==> config.mk <==
export PLATFORM = ihp-sg13g2
export DESIGN_NAME = port_b_bias_capture
export DESIGN_NICKNAME = d
export VERILOG_FILES = /design/src/rtl/port_b_bias_capture.sv
export SDC_FILE = /design/constraint.sdc
export NUM_CORES = 1
export LEC_CHECK = 0
export BUFFER_PORTS_ARGS = -buffer_cell sg13g2_buf_4
export CAP_MARGIN = 25
export CORE_MARGIN = 17
export CORE_UTILIZATION = 35
export DETAILED_ROUTE_END_ITERATION = 8
export PLACE_DENSITY = 0.52
export SLEW_MARGIN = 10
export SYNTH_ARGS = -nofsm -noshare
export SYNTH_HDL_FRONTEND = slang
export SYNTH_SLANG_ARGS = --single-unit
==> constraint.sdc <==
create_clock -name clk -period 1.7 [get_ports clk]
set_clock_uncertainty 0.15 [all_clocks]
set_input_delay 0.085 -clock clk [delete_from_list [all_inputs] [get_ports clk]]
set_output_delay 0.085 -clock clk [all_outputs]
set_load 0.02 [all_outputs]
==> src/rtl/port_b_bias_capture.sv <==
// port_b_bias_capture
//
// Receiving end of the BRAM port-B fetch path. Each request puts two consecutive
// words on dout_b. Word 0 arrives with port_b_start_out and word 1 follows one
// cycle later. port_b_done then closes the transfer.
//
// A neuron fetch is delivered as a one-cycle deliver_valid pulse. The pulse
// carries a one-hot neuron_sel and the two captured words. A boot fetch loads
// the persistent bias registers instead, and leaves the neuron outputs untouched.
//
// Ports:
//   clk              in   system clock
//   rst_n            in   synchronous active-low reset
//   boot_mode        in   current fetch is the bias pair (sampled with start)
//   port_b_start_out in   pulse, word 0 valid on dout_b this cycle
//   port_b_done      in   pulse, payload transfer complete
//   dout_b           in   BRAM port-B read data
//   neuron_id        in   index of neuron being served (sampled with start)
//   word0_out        out  captured first word, held until the next delivery
//   word1_out        out  captured second word, held until the next delivery
//   neuron_sel       out  one-hot target, non-zero only with deliver_valid
//   deliver_valid    out  one-cycle pulse, words ready for neuron_sel
//   bias0            out  boot-loaded bias word 0
//   bias1            out  boot-loaded bias word 1
//   bias_loaded      out  sticky, set after the first boot capture
//   proto_err        out  sticky protocol-error flag
//   busy             out  high whenever the capture FSM is not idle

module port_b_bias_capture #(
   parameter int unsigned NUM_NEURONS = 30,
   parameter int unsigned DATA_W      = 16,
   parameter int unsigned ID_W        = 5,
   parameter int unsigned TIMEOUT     = 4
) (
   input  logic                   clk,
   input  logic                   rst_n,
   input  logic                   boot_mode,
   input  logic                   port_b_start_out,
   input  logic                   port_b_done,
   input  logic [DATA_W-1:0]      dout_b,
   input  logic [ID_W-1:0]        neuron_id,
   output logic [DATA_W-1:0]      word0_out,
   output logic [DATA_W-1:0]      word1_out,
   output logic [NUM_NEURONS-1:0] neuron_sel,
   output logic                   deliver_valid,
   output logic [DATA_W-1:0]      bias0,
   output logic [DATA_W-1:0]      bias1,
   output logic                   bias_loaded,
   output logic                   proto_err,
   output logic                   busy
);

   localparam int unsigned CntW = $clog2(TIMEOUT + 1);

   typedef enum logic [1:0] {
      StIdle,
      StCap1,
      StWaitDone,
      StEmit
   } state_e;

   state_e                 state_q, state_d;
   logic [CntW-1:0]        cnt_q, cnt_d;
   logic [CntW-1:0]        cnt_inc;

   // Capture buffer, filled during CAP1.
   logic [DATA_W-1:0]      cap_w0_q, cap_w0_d;
   logic [DATA_W-1:0]      cap_w1_q, cap_w1_d;
   logic [ID_W-1:0]        tag_id_q, tag_id_d;
   logic                   tag_boot_q, tag_boot_d;

   // Output registers.
   logic [DATA_W-1:0]      word0_q, word0_d;
   logic [DATA_W-1:0]      word1_q, word1_d;
   logic [NUM_NEURONS-1:0] sel_q, sel_d;
   logic                   dv_q, dv_d;
   logic [DATA_W-1:0]      bias0_q, bias0_d;
   logic [DATA_W-1:0]      bias1_q, bias1_d;
   logic                   loaded_q, loaded_d;
   logic                   err_q, err_d;

   logic                   id_in_range;

   assign cnt_inc     = cnt_q + 1'b1;
   assign id_in_range = (32'(tag_id_q) < NUM_NEURONS);

   always_comb begin
      state_d    = state_q;
      cnt_d      = cnt_q;
      cap_w0_d   = cap_w0_q;
      cap_w1_d   = cap_w1_q;
      tag_id_d   = tag_id_q;
      tag_boot_d = tag_boot_q;
      word0_d    = word0_q;
      word1_d    = word1_q;
      sel_d      = '0;
      dv_d       = 1'b0;
      bias0_d    = bias0_q;
      bias1_d    = bias1_q;
      loaded_d   = loaded_q;
      err_d      = err_q;

      unique case (state_q)
         StIdle: begin
            if (port_b_done) begin
               err_d = 1'b1;
            end
            if (port_b_start_out) begin
               cap_w0_d   = dout_b;
               tag_id_d   = neuron_id;
               tag_boot_d = boot_mode;
               state_d    = StCap1;
            end
         end

         StCap1: begin
            if (port_b_start_out) begin
               // Restart: abandon the current capture and take the new word 0.
               err_d      = 1'b1;
               cap_w0_d   = dout_b;
               tag_id_d   = neuron_id;
               tag_boot_d = boot_mode;
               state_d    = StCap1;
            end else begin
               cap_w1_d = dout_b;
               cnt_d    = '0;
               state_d  = StWaitDone;
            end
         end

         StWaitDone: begin
            if (port_b_start_out) begin
               // A start beats a coincident done, so the old capture is dropped.
               err_d      = 1'b1;
               cap_w0_d   = dout_b;
               tag_id_d   = neuron_id;
               tag_boot_d = boot_mode;
               state_d    = StCap1;
            end else if (port_b_done) begin
               // Outputs load here so that they are visible during the EMIT cycle.
               state_d = StEmit;
               if (tag_boot_q) begin
                  bias0_d  = cap_w0_q;
                  bias1_d  = cap_w1_q;
                  loaded_d = 1'b1;
               end else if (id_in_range) begin
                  dv_d    = 1'b1;
                  sel_d   = NUM_NEURONS'(1) << tag_id_q;
                  word0_d = cap_w0_q;
                  word1_d = cap_w1_q;
               end else begin
                  err_d = 1'b1;
               end
            end else begin
               cnt_d = cnt_inc;
               if (cnt_inc == CntW'(TIMEOUT)) begin
                  err_d   = 1'b1;
                  cnt_d   = '0;
                  state_d = StIdle;
               end
            end
         end

         StEmit: begin
            // The pulse is already on the outputs. A new start here begins the
            // next capture without an idle cycle in between.
            state_d = StIdle;
            if (port_b_start_out) begin
               cap_w0_d   = dout_b;
               tag_id_d   = neuron_id;
               tag_boot_d = boot_mode;
               state_d    = StCap1;
            end
         end

         default: begin
            state_d = StIdle;
         end
      endcase
   end

   always_ff @(posedge clk) begin
      if (!rst_n) begin
         state_q    <= StIdle;
         cnt_q      <= '0;
         cap_w0_q   <= '0;
         cap_w1_q   <= '0;
         tag_id_q   <= '0;
         tag_boot_q <= 1'b0;
         word0_q    <= '0;
         word1_q    <= '0;
         sel_q      <= '0;
         dv_q       <= 1'b0;
         bias0_q    <= '0;
         bias1_q    <= '0;
         loaded_q   <= 1'b0;
         err_q      <= 1'b0;
      end else begin
         state_q    <= state_d;
         cnt_q      <= cnt_d;
         cap_w0_q   <= cap_w0_d;
         cap_w1_q   <= cap_w1_d;
         tag_id_q   <= tag_id_d;
         tag_boot_q <= tag_boot_d;
         word0_q    <= word0_d;
         word1_q    <= word1_d;
         sel_q      <= sel_d;
         dv_q       <= dv_d;
         bias0_q    <= bias0_d;
         bias1_q    <= bias1_d;
         loaded_q   <= loaded_d;
         err_q      <= err_d;
      end
   end

   assign word0_out     = word0_q;
   assign word1_out     = word1_q;
   assign neuron_sel    = sel_q;
   assign deliver_valid = dv_q;
   assign bias0         = bias0_q;
   assign bias1         = bias1_q;
   assign bias_loaded   = loaded_q;
   assign proto_err     = err_q;
   assign busy          = (state_q != StIdle);

endmodule
==> After elaboration in Yosys (flattened, before gate mapping) <==
Index checks and enable logic that the tools add are counted.
W data, S select, Z words.
{ "op_classes": {"add_sub_neg": 1, "magnitude_cmp": 1, "n_eq_ne": 14, "shifts": 1, "mux": 27, "bitwise_logic": 6, "n_reduce_logical": 13} }
{ "ops": {"columns": ["op", "count"], "rows": [
  ["$mux W16", 2],
  ["$shl A1 B5 Y30 const A", 1],
  ["$mux W3", 4],
  ["$ne A2 B2 Y1 const B", 6],
  ["$ne A4 B4 Y1 const B", 3],
  ["$mux W1", 11],
  ["$mux W2", 5],
  ["$mux W5", 2],
  ["$pmux W2 S4", 1],
  ["$reduce_and A4 Y1", 2],
  ["$not A1 Y1", 6],
  ["$pmux W3 S2", 1],
  ["$reduce_and A6 Y1", 1],
  ["$reduce_or A6 Y1", 1],
  ["$lt A5 B5 Y1 const B", 1],
  ["$reduce_and A5 Y1", 1],
  ["$reduce_or A5 Y1", 1],
  ["$eq A2 B2 Y1 const B", 2],
  ["$reduce_and A2 Y1", 2],
  ["$reduce_bool A2 Y1", 2],
  ["$reduce_or A4 Y1", 1],
  ["$add A3 B1 Y3 const B", 1],
  ["$eq A3 B3 Y1 const B", 1],
  ["$pmux W1 S3", 1],
  ["other kinds (4)", 4]
]} }
{ "totals": {"reg_bits": 140, "in_bits": 26, "out_inout_bits": 98, "word_cells": 77} }

==> Logic depth before layout (Yosys ltp) <==
Gate-level depths: netlist (run 1).
{ "depth": {"word_depth": 6, "ltp_mapped": 8, "depth_no_buf": 4} }

==> Least setup slack after synthesis (run 1) <==
Ideal clock, no wire load.
{ "synth_path": {"kind": "register to register", "from": "register state_q[1]", "to": "register word0_q[0], in the netlist word0_out[0]", "setup_time_ns": 0.126, "arrival_ns": 0.887, "required_ns": 1.424, "setup_slack_ns": 0.537, "stages_incl_launch_ff": 9, "n_path_buf": 4, "synth_period_minus_slack_ns": 1.163, "cell_sequence": "dfrbpq_1 -> buf_2 -> nand2b_1 -> buf_4 -> nor4_2 -> buf_8 -> buf_8 -> nand2b_1 -> a21oi_1"} }
{ "synth_between": {"elab_chain_len": 2} }
{ "synth_lines": {"columns": ["element", "line", "text"], "rows": [
  ["start, declared", "62", "state_e state_q, state_d;"],
  ["start signal, assigned", "184", "state_q <= StIdle;"],
  ["start signal, assigned", "199", "state_q <= state_d;"],
  ["$eq A2 B2 Y1", "103", "unique case (state_q)"],
  ["$reduce_and A5 Y1 (no source line)", null, null],
  ["end signal, assigned", "205", "word0_q <= word0_d;"],
  ["end, declared", "73", "logic [DATA_W-1:0] word0_q, word0_d;"]
]} }
Every way passes these cells.
A chain may end at the register's enable or synchronous reset.

==> Worst setup path in the final report (run 1) <==
{ "layout_path": {"from": "register state_q[0]", "to": "register cap_w1_q[2]"} }
{ "layout_between": {"elab_chain_len": 2} }
{ "layout_lines": {"columns": ["element", "line", "text"], "rows": [
  ["$eq A2 B1 Y1", "103", null],
  ["$reduce_and A2 Y1 (no source line)", null, null],
  ["end signal, assigned", "202", "cap_w1_q <= cap_w1_d;"],
  ["end, declared", "68", "logic [DATA_W-1:0] cap_w1_q, cap_w1_d;"]
]} }
Every way passes these cells.

==> impl_metrics.toml, run 1 <==
[outcome]
status = "finished with violations"
failed_checks = "max-fanout violations"

[clock_tree]
root_buffer = "buf_8"
cts_tree = "done"
clock_latency_ns = 0.37
clk_path_buf_depth = 3
clk_pin_slew_worst_paths_ns = 0.03
cts_buffers = 49
cts.sinks = 140
postCtsSetupBuffers = 0
cts.htree.levels = 5

[placed_design]
portBuffers = 123
dpl.hpwl_um = 18200
gp_congestion = 0.530

[yosys]
ys_types = 28
synth_cells = 597
synth.avg_cell_area_sq_um = 18.1
seq_area_frac_synth_pct = 63.4
ys_warn_count = 1
synth_area_sq_um = 10800
ys_ff_latch = 140

[die]
die_h_um = 210
core_sq_um = 30500
num_rows = 46
initial_utilization_pct = 35.5
num_io_pins = 124
fp.dieW_um = 210
n_tap_cell = 0
dieArea_sq_um = 44000

[global_route]
grt_pass1_wl_um = 36900
grt_pass1_vias = 5339
grt_max_degree = 17
grt_use_total_pct = 7.35
busiest_layer = "Metal2"
grt_use_metal2_pct = 17.6
overflow = 0
metal4_usage_pct = 0.0906
grt_util_metal3_pct = 12.3
antenna_found_initial = 0

[cells_and_area]
nets = 976
area_growth_pct = 44.7
antenna_cells = 0
drive_gt1_share_pct = 19.2
layout.core_utilization_pct = 51.4

[critical_path]
crit_family = "buffers and inverters"
rr_startpoint = "state_q[0]"
crit_chain = "nand2b_1 -> buf_1 -> buf_1 -> o21ai_1 -> a21oi_1 -> dlygate4sd3_1"
max_stage_delay_ns = 0.38
crit_slowest_cell = "dlygate4sd3_1"
critPathLaunchType = "flip-flop"
worst-r2r-setup-slack_ns = 0.15
worstPathMaxFanout = 6
path_common_cell = "buf_1"
path_buf_inv = 3
worst_ep_required_time_ns = 1.79
critPathCaptureType = "flip-flop"
r2r_end = "cap_w1_q[2]"
r2r_cells = 6
path_class = "reg -> reg"
crit_arrival_ns = 1.64

[timing]
tightest_slew_ns = 0.420
setup_viol = 0
post-route-min-period_ns = 1.55
finalHoldViolCount = 0
fin_crit_sh_pct = 90.9
fmax_mhz = 647
fanout_violations = 1
rsz0062_at_grt = "false"
slew_headroom_pct = 83.2
final_max_slew_viol_count = 0
timing.setup.tns_ns = 0

[min_path]
worstHoldEndpoint = "deliver_valid"
hold_path.class = "in -> reg"
holdPathStages = 3
min-delay-start = "rst_n"

[route]
route.vias.total = 4913
drc = 0
drtIter0Drc = 135
drt-wirelength-per-cell_um = 24.6
wl_metal2_um = 12300
first_pass_iters = 4
wirelength_um = 23700
ant_nets = 0
wl_metal4_um = 190
via_per_inst = 5.12
routed-wl-metal3_um = 11200

[flow_run]
cap_violations = 0

[power_and_ir_drop]
p_leak_nw = 1030
peakVddDrop_uv = 60700
pwr_density_cell_nw_per_um2 = 563
-- how the worst max path moves through the flow --
stage	start	to	slack, ns	depth (start not counted)
2_1_floorplan	state_q[1]	word0_out[0]	0.54	8
3_3_place_gp	state_q[1]	neuron_sel[5]	0.27	4
3_5_place_dp	state_q[1]	neuron_sel[4]	0.19	4
4_1_cts	state_q[0]	cap_w1_q[2]	0.16	6
5_1_grt	state_q[0]	cap_w1_q[2]	0.03	6
6_report	state_q[0]	cap_w1_q[2]	0.15	6
-- area by class of cell --
type                            count  area, sq um
Clock buffer                       49         1500
Clock inverter                     12         65.3
Fill cell                        1733        14800
Inverter                            9         49.0
Multi-Input combinational cell    398         3410
Sequential cell                   140         6860
Tie cell                          140         1020
Timing Repair Buffer              212         2740
-- layer usage --
metal | share of wire [%] | vias to the layer above
Metal3 | 47 | 28
Metal1 | - | 2666
Metal4 | 0.80 | 0
Metal5 | 0 | -
Metal2 | 52 | 2219
-- worst reg2reg max path: stages, from the launching register on --
cell and delay, ns:
dfrbpq_1 0.23, nand2b_1 0.16, buf_1 0.17, buf_1 0.14, o21ai_1 0.11, a21oi_1 0.08, dlygate4sd3_1 0.38
-- sequential cells by signal, summed over array words and instances, names as in the netlist, 2 cells and up --
name	count
bias0	16
bias1	16
cap_w0_q	16
cap_w1_q	16
cnt_q	3
neuron_sel	30
state_q	2
tag_id_q	5
word0_out	16
word1_out	16
-- what timing repair did --
item,in CTS,in global routing
hold buffers,29,0
resized for setup,0,0
endpoints found under the hold margin,75,0
setup endpoints to repair,0,0
-- through the flow --
step	area (sq um)	cells	setup WS (ns)	hold WS, ns	total power, mW
final	15600	960	0.155	0.127	8.81
after global placement	13600	870	0.270	0.115	4.82
after detailed placement	13600	870	0.188	0.117	4.82
after floorplan	11800	736	0.537	0.0408	4.72
after CTS	15600	960	0.158	0.107	8.88
after global routing	15600	960	0.0343	0.0805	9.08
-- logic make-up after synthesis --
kind of cell	share of synthesized area [%]
flops	63.4
buf+inv	4.96
other cells	0.0671
simple gates	20.3
compound gates	11.3
-- cells in the final DEF, fill, tap and decap left out, drive strengths merged --
master and instances:
inv 21, and4 1, nor3 4, nor2 32, and2 2, nand3b 2
tiehi 140, dlygate4sd3 29, buf 232, dfrbpq 140, and3 1, nand4 2
o21ai 20, nand2b 60, nor2b 10, a22oi 1, nand3 37, nor4 2
nand2 108, a21oi 112, or2 1, or3 2, a221oi 1
-- report_power, final --
group	internal [mW]	switching (mW)	total (mW)
clock network	2.81	1.18	3.98
registers	4.52	0.0318	4.55
logic	0.119	0.154	0.274
-- Yosys cell counts --
cell type	count	area, sq um
nand3_1	37	336
nand2b_2	1	14.5
a221oi_1	1	14.5
nor2_1	31	225
and2_1	2	18.1
a22oi_1	1	10.8
nor4_2	1	21.8
nand4_1	2	21.8
buf_2	15	136
nor2b_1	10	90.7
buf_1	27	196
or3_1	2	25.4
nor4_1	1	10.9
dfrbpq_1	140	6860
nand2_1	108	784
nand3b_1	2	25.4
and4_1	1	14.5
tiehi	1	7.26
and3_1	1	12.7
o21ai_1	20	181
nor3_1	4	36.3
buf_8	6	142
inv_1	9	49.0
nand2b_1	59	535
buf_4	1	14.5
a21oi_1	112	1020
nor2_2	1	10.9
or2_1	1	9.07
(Power assumes the default switching activity.)
==> run 2: changes to the inputs <==
- CORE_UTILIZATION: 35 -> 59
- PLACE_DENSITY: 0.52 -> 0.83
==> run 2 against run 1 <==
The run still ends with max-fanout violations unresolved. Power decreased by 18%. Maximum frequency shrank 4.1%. Register-to-register slack got worse by 0.07 ns. Utilization up 32 points. Critical endpoint is now bias0[0].
==> impl_metrics.toml, run 2 (synthesized netlist as in run 1, its figures left out) <==
[cells_and_area]
fin_cells = 958
layout.core_utilization_pct = 83.5
fillers = 638
nets = 974
largest_register_ffs = 30
most-common-layout-cells = "156 x buf_4, 140 x dfrbpq_1, 140 x tiehi, 112 x a21oi_1, 108 x nand2_1"
antenna_cells = 0
layout_commonest_cell = "buf_4"
area_growth_pct = 37.8
drive_gt1_share_pct = 18.4

[placed_design]
dpl.hpwl_um = 17000
portBuffers = 123
gp_congestion = 0.533
dp_slack_ns = 0.188
dp.cells = 872

[power_and_ir_drop]
peakVddDrop_uv = 5330
pwr_density_cell_nw_per_um2 = 482
p_leak_nw = 300

[clock_tree]
clk_path_buf_depth = 3
root_buffer = "buf_4"
cts.htree.levels = 5
cts.sinks = 140
cts_tree = "done"
clk_pin_slew_worst_paths_ns = 0.04
cts_buffers = 49
clock_latency_ns = 0.42
postCtsSetupBuffers = 0

[route]
drtIter0Drc = 363
drt-wirelength-per-cell_um = 24.5
drc = 0
via_per_inst = 5.47
wl_metal4_um = 1040
wl_metal2_um = 12500
route.vias.total = 5239
ant_nets = 0
wirelength_um = 23500
first_pass_iters = 4
routed-wl-metal3_um = 9880

[timing]
fin_crit_sh_pct = 94.8
tightest_slew_ns = 0.401
timing.setup.tns_ns = 0
slew_headroom_pct = 84.0
final_max_slew_viol_count = 0
post-route-min-period_ns = 1.61
worst_slack_ns = 0.0892
setup_viol = 0
rsz0062_at_grt = "false"
finalHoldViolCount = 0
fmax_mhz = 621
fanout_violations = 1

[critical_path]
critPathLaunchType = "flip-flop"
critPathCaptureType = "flip-flop"
worst_ep_required_time_ns = 1.84
worst-r2r-setup-slack_ns = 0.09
max_stage_delay_ns = 0.24
crit_chain = "nand2b_1 -> nor2_1 -> buf_1 -> buf_1 -> nand3_1 -> a21oi_1"
path_common_cell = "buf_1"
worstPathMaxFanout = 8
crit_slowest_cell = "dfrbpq_1"
path_class = "reg -> reg"
crit_arrival_ns = 1.75

[min_path]
hold_path.class = "in -> reg"

[global_route]
overflow = 0
grt_max_degree = 17
grt_pass1_wl_um = 37300
grt_pass1_vias = 5435
antenna_found_initial = 0
grt_use_total_pct = 11.3

[die]
fp.dieW_um = 169
num_io_pins = 124
core_sq_um = 17800
n_tap_cell = 0
num_rows = 35
dieArea_sq_um = 28700
die_h_um = 169
initial_utilization_pct = 60.6

[outcome]
status = "finished with violations"
failed_checks = "max-fanout violations"

[flow_run]
cap_violations = 0
[run 2: where the power goes]
| part | internal [mW] | switching (mW) |
|---|---|---|
| logic | 0.114 | 0.156 |
| clock network | 1.42 | 0.963 |
| registers | 4.50 | 0.0313 |
| total | 6.03 | 1.15 |
[run 2: worst max-delay path: cells and delay by family, from the launching register on]
| kind | cells | cell delay (ns) |
|---|---|---|
| flops | 1 | 0.24 |
| simple gates | 3 | 0.54 |
| buf+inv | 2 | 0.42 |
| compound gates | 1 | 0.11 |
[run 2: repair_timing]
action                                 CTS  global route
resized for setup                        0             0
endpoints found under the hold margin   79             0
hold buffers                            25             0
[run 2: path summary, 6_finish.rpt]
check                            startpoint      endpoint  cells past startpoint
worst min register to register  bias_loaded   bias_loaded                      2
worst max-delay path             state_q[1]      bias0[0]                      6
worst min-delay path             dout_b[15]  cap_w0_q[15]                      4
worst max register to register   state_q[1]      bias0[0]                      6
[run 2: through the flow]
step | power (mW) | hold WS [ns] | cell area (sq um)
after global placement | 4.80 | 0.112 | 13600
after global routing | 7.39 | 0.0458 | 14900
after floorplan | 4.72 | 0.0408 | 11800
after detailed placement | 4.81 | 0.114 | 13600
after CTS | 7.18 | 0.0580 | 14900
final | 7.19 | 0.0674 | 14900
[run 2: cell type report]
| cell class | count | area [sq um] | area share, % |
|---|---|---|---|
| flip-flops and latches | 140 | 6860 | 46.0 |
| multi-input cells | 398 | 3410 | 22.9 |
| repair buffers | 210 | 2650 | 17.7 |
| tie cells | 140 | 1020 | 6.82 |
| clock buffers | 49 | 856 | 5.75 |
| clock inverters | 12 | 65.3 | 0.438 |
| inverters | 9 | 49.0 | 0.329 |
[run 2: routing by layer]
metal,global-route usage (%),vias to the layer above,share of wire (%)
Metal5,0,-,0
Metal4,0.365,0,4.4
Metal3,16.8,183,42
Metal2,29.4,2394,53
Metal1,-,2662,-
==> run 3: changes to the inputs <==
- ABC_AREA: unset -> 1
- CORE_UTILIZATION: 59 -> 44
- PLACE_DENSITY: 0.83 -> 0.67
- clock period: 1.7 -> 1.4 ns (I/O delays scaled with it)
==> run 3 against run 2 <==
The run still ends with max-fanout violations unresolved. Highest routed layer unchanged. Largest cell class unchanged. Sequential power rose by 23%. Critical path type is now in -> reg. Die area grew 22%. Critical endpoint is now tag_boot_q. Combinational power rose by 44%.
==> impl_metrics.toml, run 3 <==
[yosys]
synth_comb_area_leader = "compound AO/OA/AOI/OAI gates"
yosys.area_share.simple_pct = 11.8
synth-compound-area-share_pct = 15.5
synth-xor-area-share_pct = 0.141
synthTopCellsByCount = "140 x dfrbpq_1, 106 x a21oi_1, 83 x nand2_1, 70 x o21ai_1, 55 x inv_1"
synthMuxAreaShare_pct = 0
ys_ff_latch = 140
ys_warn_count = 1
ys_types = 20
yosys.cell_count.top_type = "dfrbpq_1"
synth.area.top_cells = "dfrbpq_1 67%, a21oi_1 9.4%, o21ai_1 6.2%"
synth_top_area_share_pct = 66.8
seq_area_frac_synth_pct = 66.8
synth.avg_cell_area_sq_um = 18.3
synth_flop_cell = "dfrbpq_1"
synth_top_cell_by_area = "dfrbpq_1"
synth_cells = 561
synth_area_sq_um = 10300

[clock_tree]
cts.sinks = 140
clock_latency_ns = 0.37
cts.htree.levels = 5
clk_pin_slew_worst_paths_ns = 0.03
root_buffer = "buf_8"
cts_buffers = 49
cts_tree = "done"
clk_path_buf_depth = 3

[critical_path]
max_stage_delay_ns = 0.39
crit_arrival_ns = 1.42
worst-r2r-setup-slack_ns = 0.12
path_buf_inv = 4
path_class = "in -> reg"
path_common_cell = "dlygate4sd3_1"
worst_ep_required_time_ns = 1.49
critPathCaptureType = "flip-flop"
crit_family = "buffers and inverters"
critPathLaunchType = "input port"
r2r_cells = 7
r2r_end = "cnt_q[0]"
crit_cells = 6
worstPathMaxFanout = 1
startpoint = "boot_mode"
rr_startpoint = "state_q[1]"
crit_path_end = "tag_boot_q"
crit_chain = "dlygate4sd3_1 -> buf_4 -> nand2_1 -> dlygate4sd3_1 -> a21oi_1 -> dlygate4sd3_1"
crit_slowest_cell = "dlygate4sd3_1"

[global_route]
grt_use_total_pct = 8.68
grt_pass1_wl_um = 34300
overflow = 0
antenna_found_initial = 0
grt_pass1_vias = 5069
grt_max_degree = 17

[power_and_ir_drop]
peakVddDrop_uv = 13800
power.total_mw = 10.8
pwr_density_cell_nw_per_um2 = 685
p_leak_nw = 549

[die]
fp.dieW_um = 187
dieArea_sq_um = 34900
n_tap_cell = 0
die_h_um = 187
num_rows = 39
num_io_pins = 124
initial_utilization_pct = 45.8
core_sq_um = 22400

[route]
drt-wirelength-per-cell_um = 23.0
drc = 0
drtIter0Drc = 162
wirelength_um = 22000
ant_nets = 0
via_per_inst = 5.02
route.vias.total = 4812
first_pass_iters = 4

[min_path]
min-delay-start = "port_b_start_out"
hold_path.class = "in -> reg"
holdPathStages = 4

[timing]
tightest_slew_ns = 0.210
fmax_mhz = 756
fin_crit_sh_pct = 94.4
finalHoldViolCount = 0
post-route-min-period_ns = 1.32
slew_headroom_pct = 91.6
rsz0062_at_grt = "false"
timing.setup.tns_ns = 0
final_max_slew_viol_count = 0
setup_viol = 0
holdWs_ns = 0.0190
fanout_violations = 1

[cells_and_area]
fillers = 1027
layout_commonest_cell = "tiehi"
layout.core_utilization_pct = 70.0
most-common-layout-cells = "140 x tiehi, 139 x dfrbpq_1, 128 x buf_4, 106 x a21oi_1, 83 x nand2_1"
drive_gt1_share_pct = 22.0
antenna_cells = 0
multi_input_area_sq_um = 2830
regArea_sq_um = 6860
nets = 974
largest_register_ffs = 30
area_growth_pct = 52.9

[outcome]
failed_checks = "max-fanout violations"
status = "finished with violations"

[placed_design]
dpl.hpwl_um = 16300
portBuffers = 123
gp_congestion = 0.512

[flow_run]
cap_violations = 0
## run 3: cell types whose count changed after synthesis, sizes merged, moves of 14 or more
cell    previous run  this run
nand2b            60         2
inv                9        56
nand3             37         9
nand2            108        84
o21ai             20        70
buf               49        35
## run 3: report_power, final
group          internal, mW  switching [mW]  total (mW)
clock                  3.41            1.42        4.83
sequential             5.51          0.0350        5.55
combinational         0.176           0.214       0.390
## run 3: repair_timing
action                     in CTS  in global routing
gates cloned                    0                  0
hold buffers                   48                  0
resized for setup               0                 11
pin swaps                       1                  3
setup endpoints to repair       4                 50
setup buffers                   1                  1
hold endpoints to repair       77                  0
## run 3: worst register-to-register path: cells and delay by family (launching register included)
family,cells,stage delay [ns]
DFF,1,0.20
and+or+nand+nor,2,0.20
AOI/OAI and AO/OA,2,0.12
buffers and inverters,3,0.49
## run 3: worst min-delay path by stage
stage / end / slack, ns
floorplan: cap_w0_q[15] / 0.03
global placement: cnt_q[2] / 0.12
detailed placement: cnt_q[2] / 0.12
CTS: bias1[10] / 0.01
global route: bias1[10] / 0.03
finish: cap_w0_q[8] / 0.02
## run 3: final cells by class
type	instances	share of cell area, %
Tie cell	140	6.47
Sequential cell	140	43.7
Multi-Input combinational cell	329	18.0
Clock buffer	49	9.57
Timing Repair Buffer	232	19.9
Clock inverter	12	0.416
Inverter	56	1.95
## run 3: per-layer routing
| metal | part of all wire (%) | wire (um) | global-route usage, % |
|---|---|---|---|
| Metal3 | 42 | 9140 | 12.7 |
| Metal5 | 0 | 0 | 0 |
| Metal2 | 57 | 12500 | 23.1 |
| Metal4 | 1.6 | 347 | 0 |
## run 3: kinds of logic (layout without fill, tap and decap cells)
family                    Yosys count  after routing
AOI/OAI and AO/OA                 176            176
xor gates and xnor gates            1              1
buffers and inverters              91            349
DFF                               140            140
other                               1            140
and+or+nand+nor                   152            152
## run 3: metrics by stage
stage / setup WS (ns) / std cells / cell area (sq um)
after CTS: 0.0272 / 958 / 15700
after detailed placement: 0.00924 / 848 / 13300
after global routing: 0.00601 / 958 / 15700
after floorplan: 0.192 / 700 / 11300
final: 0.0780 / 958 / 15700
after global placement: 0.0825 / 848 / 13300
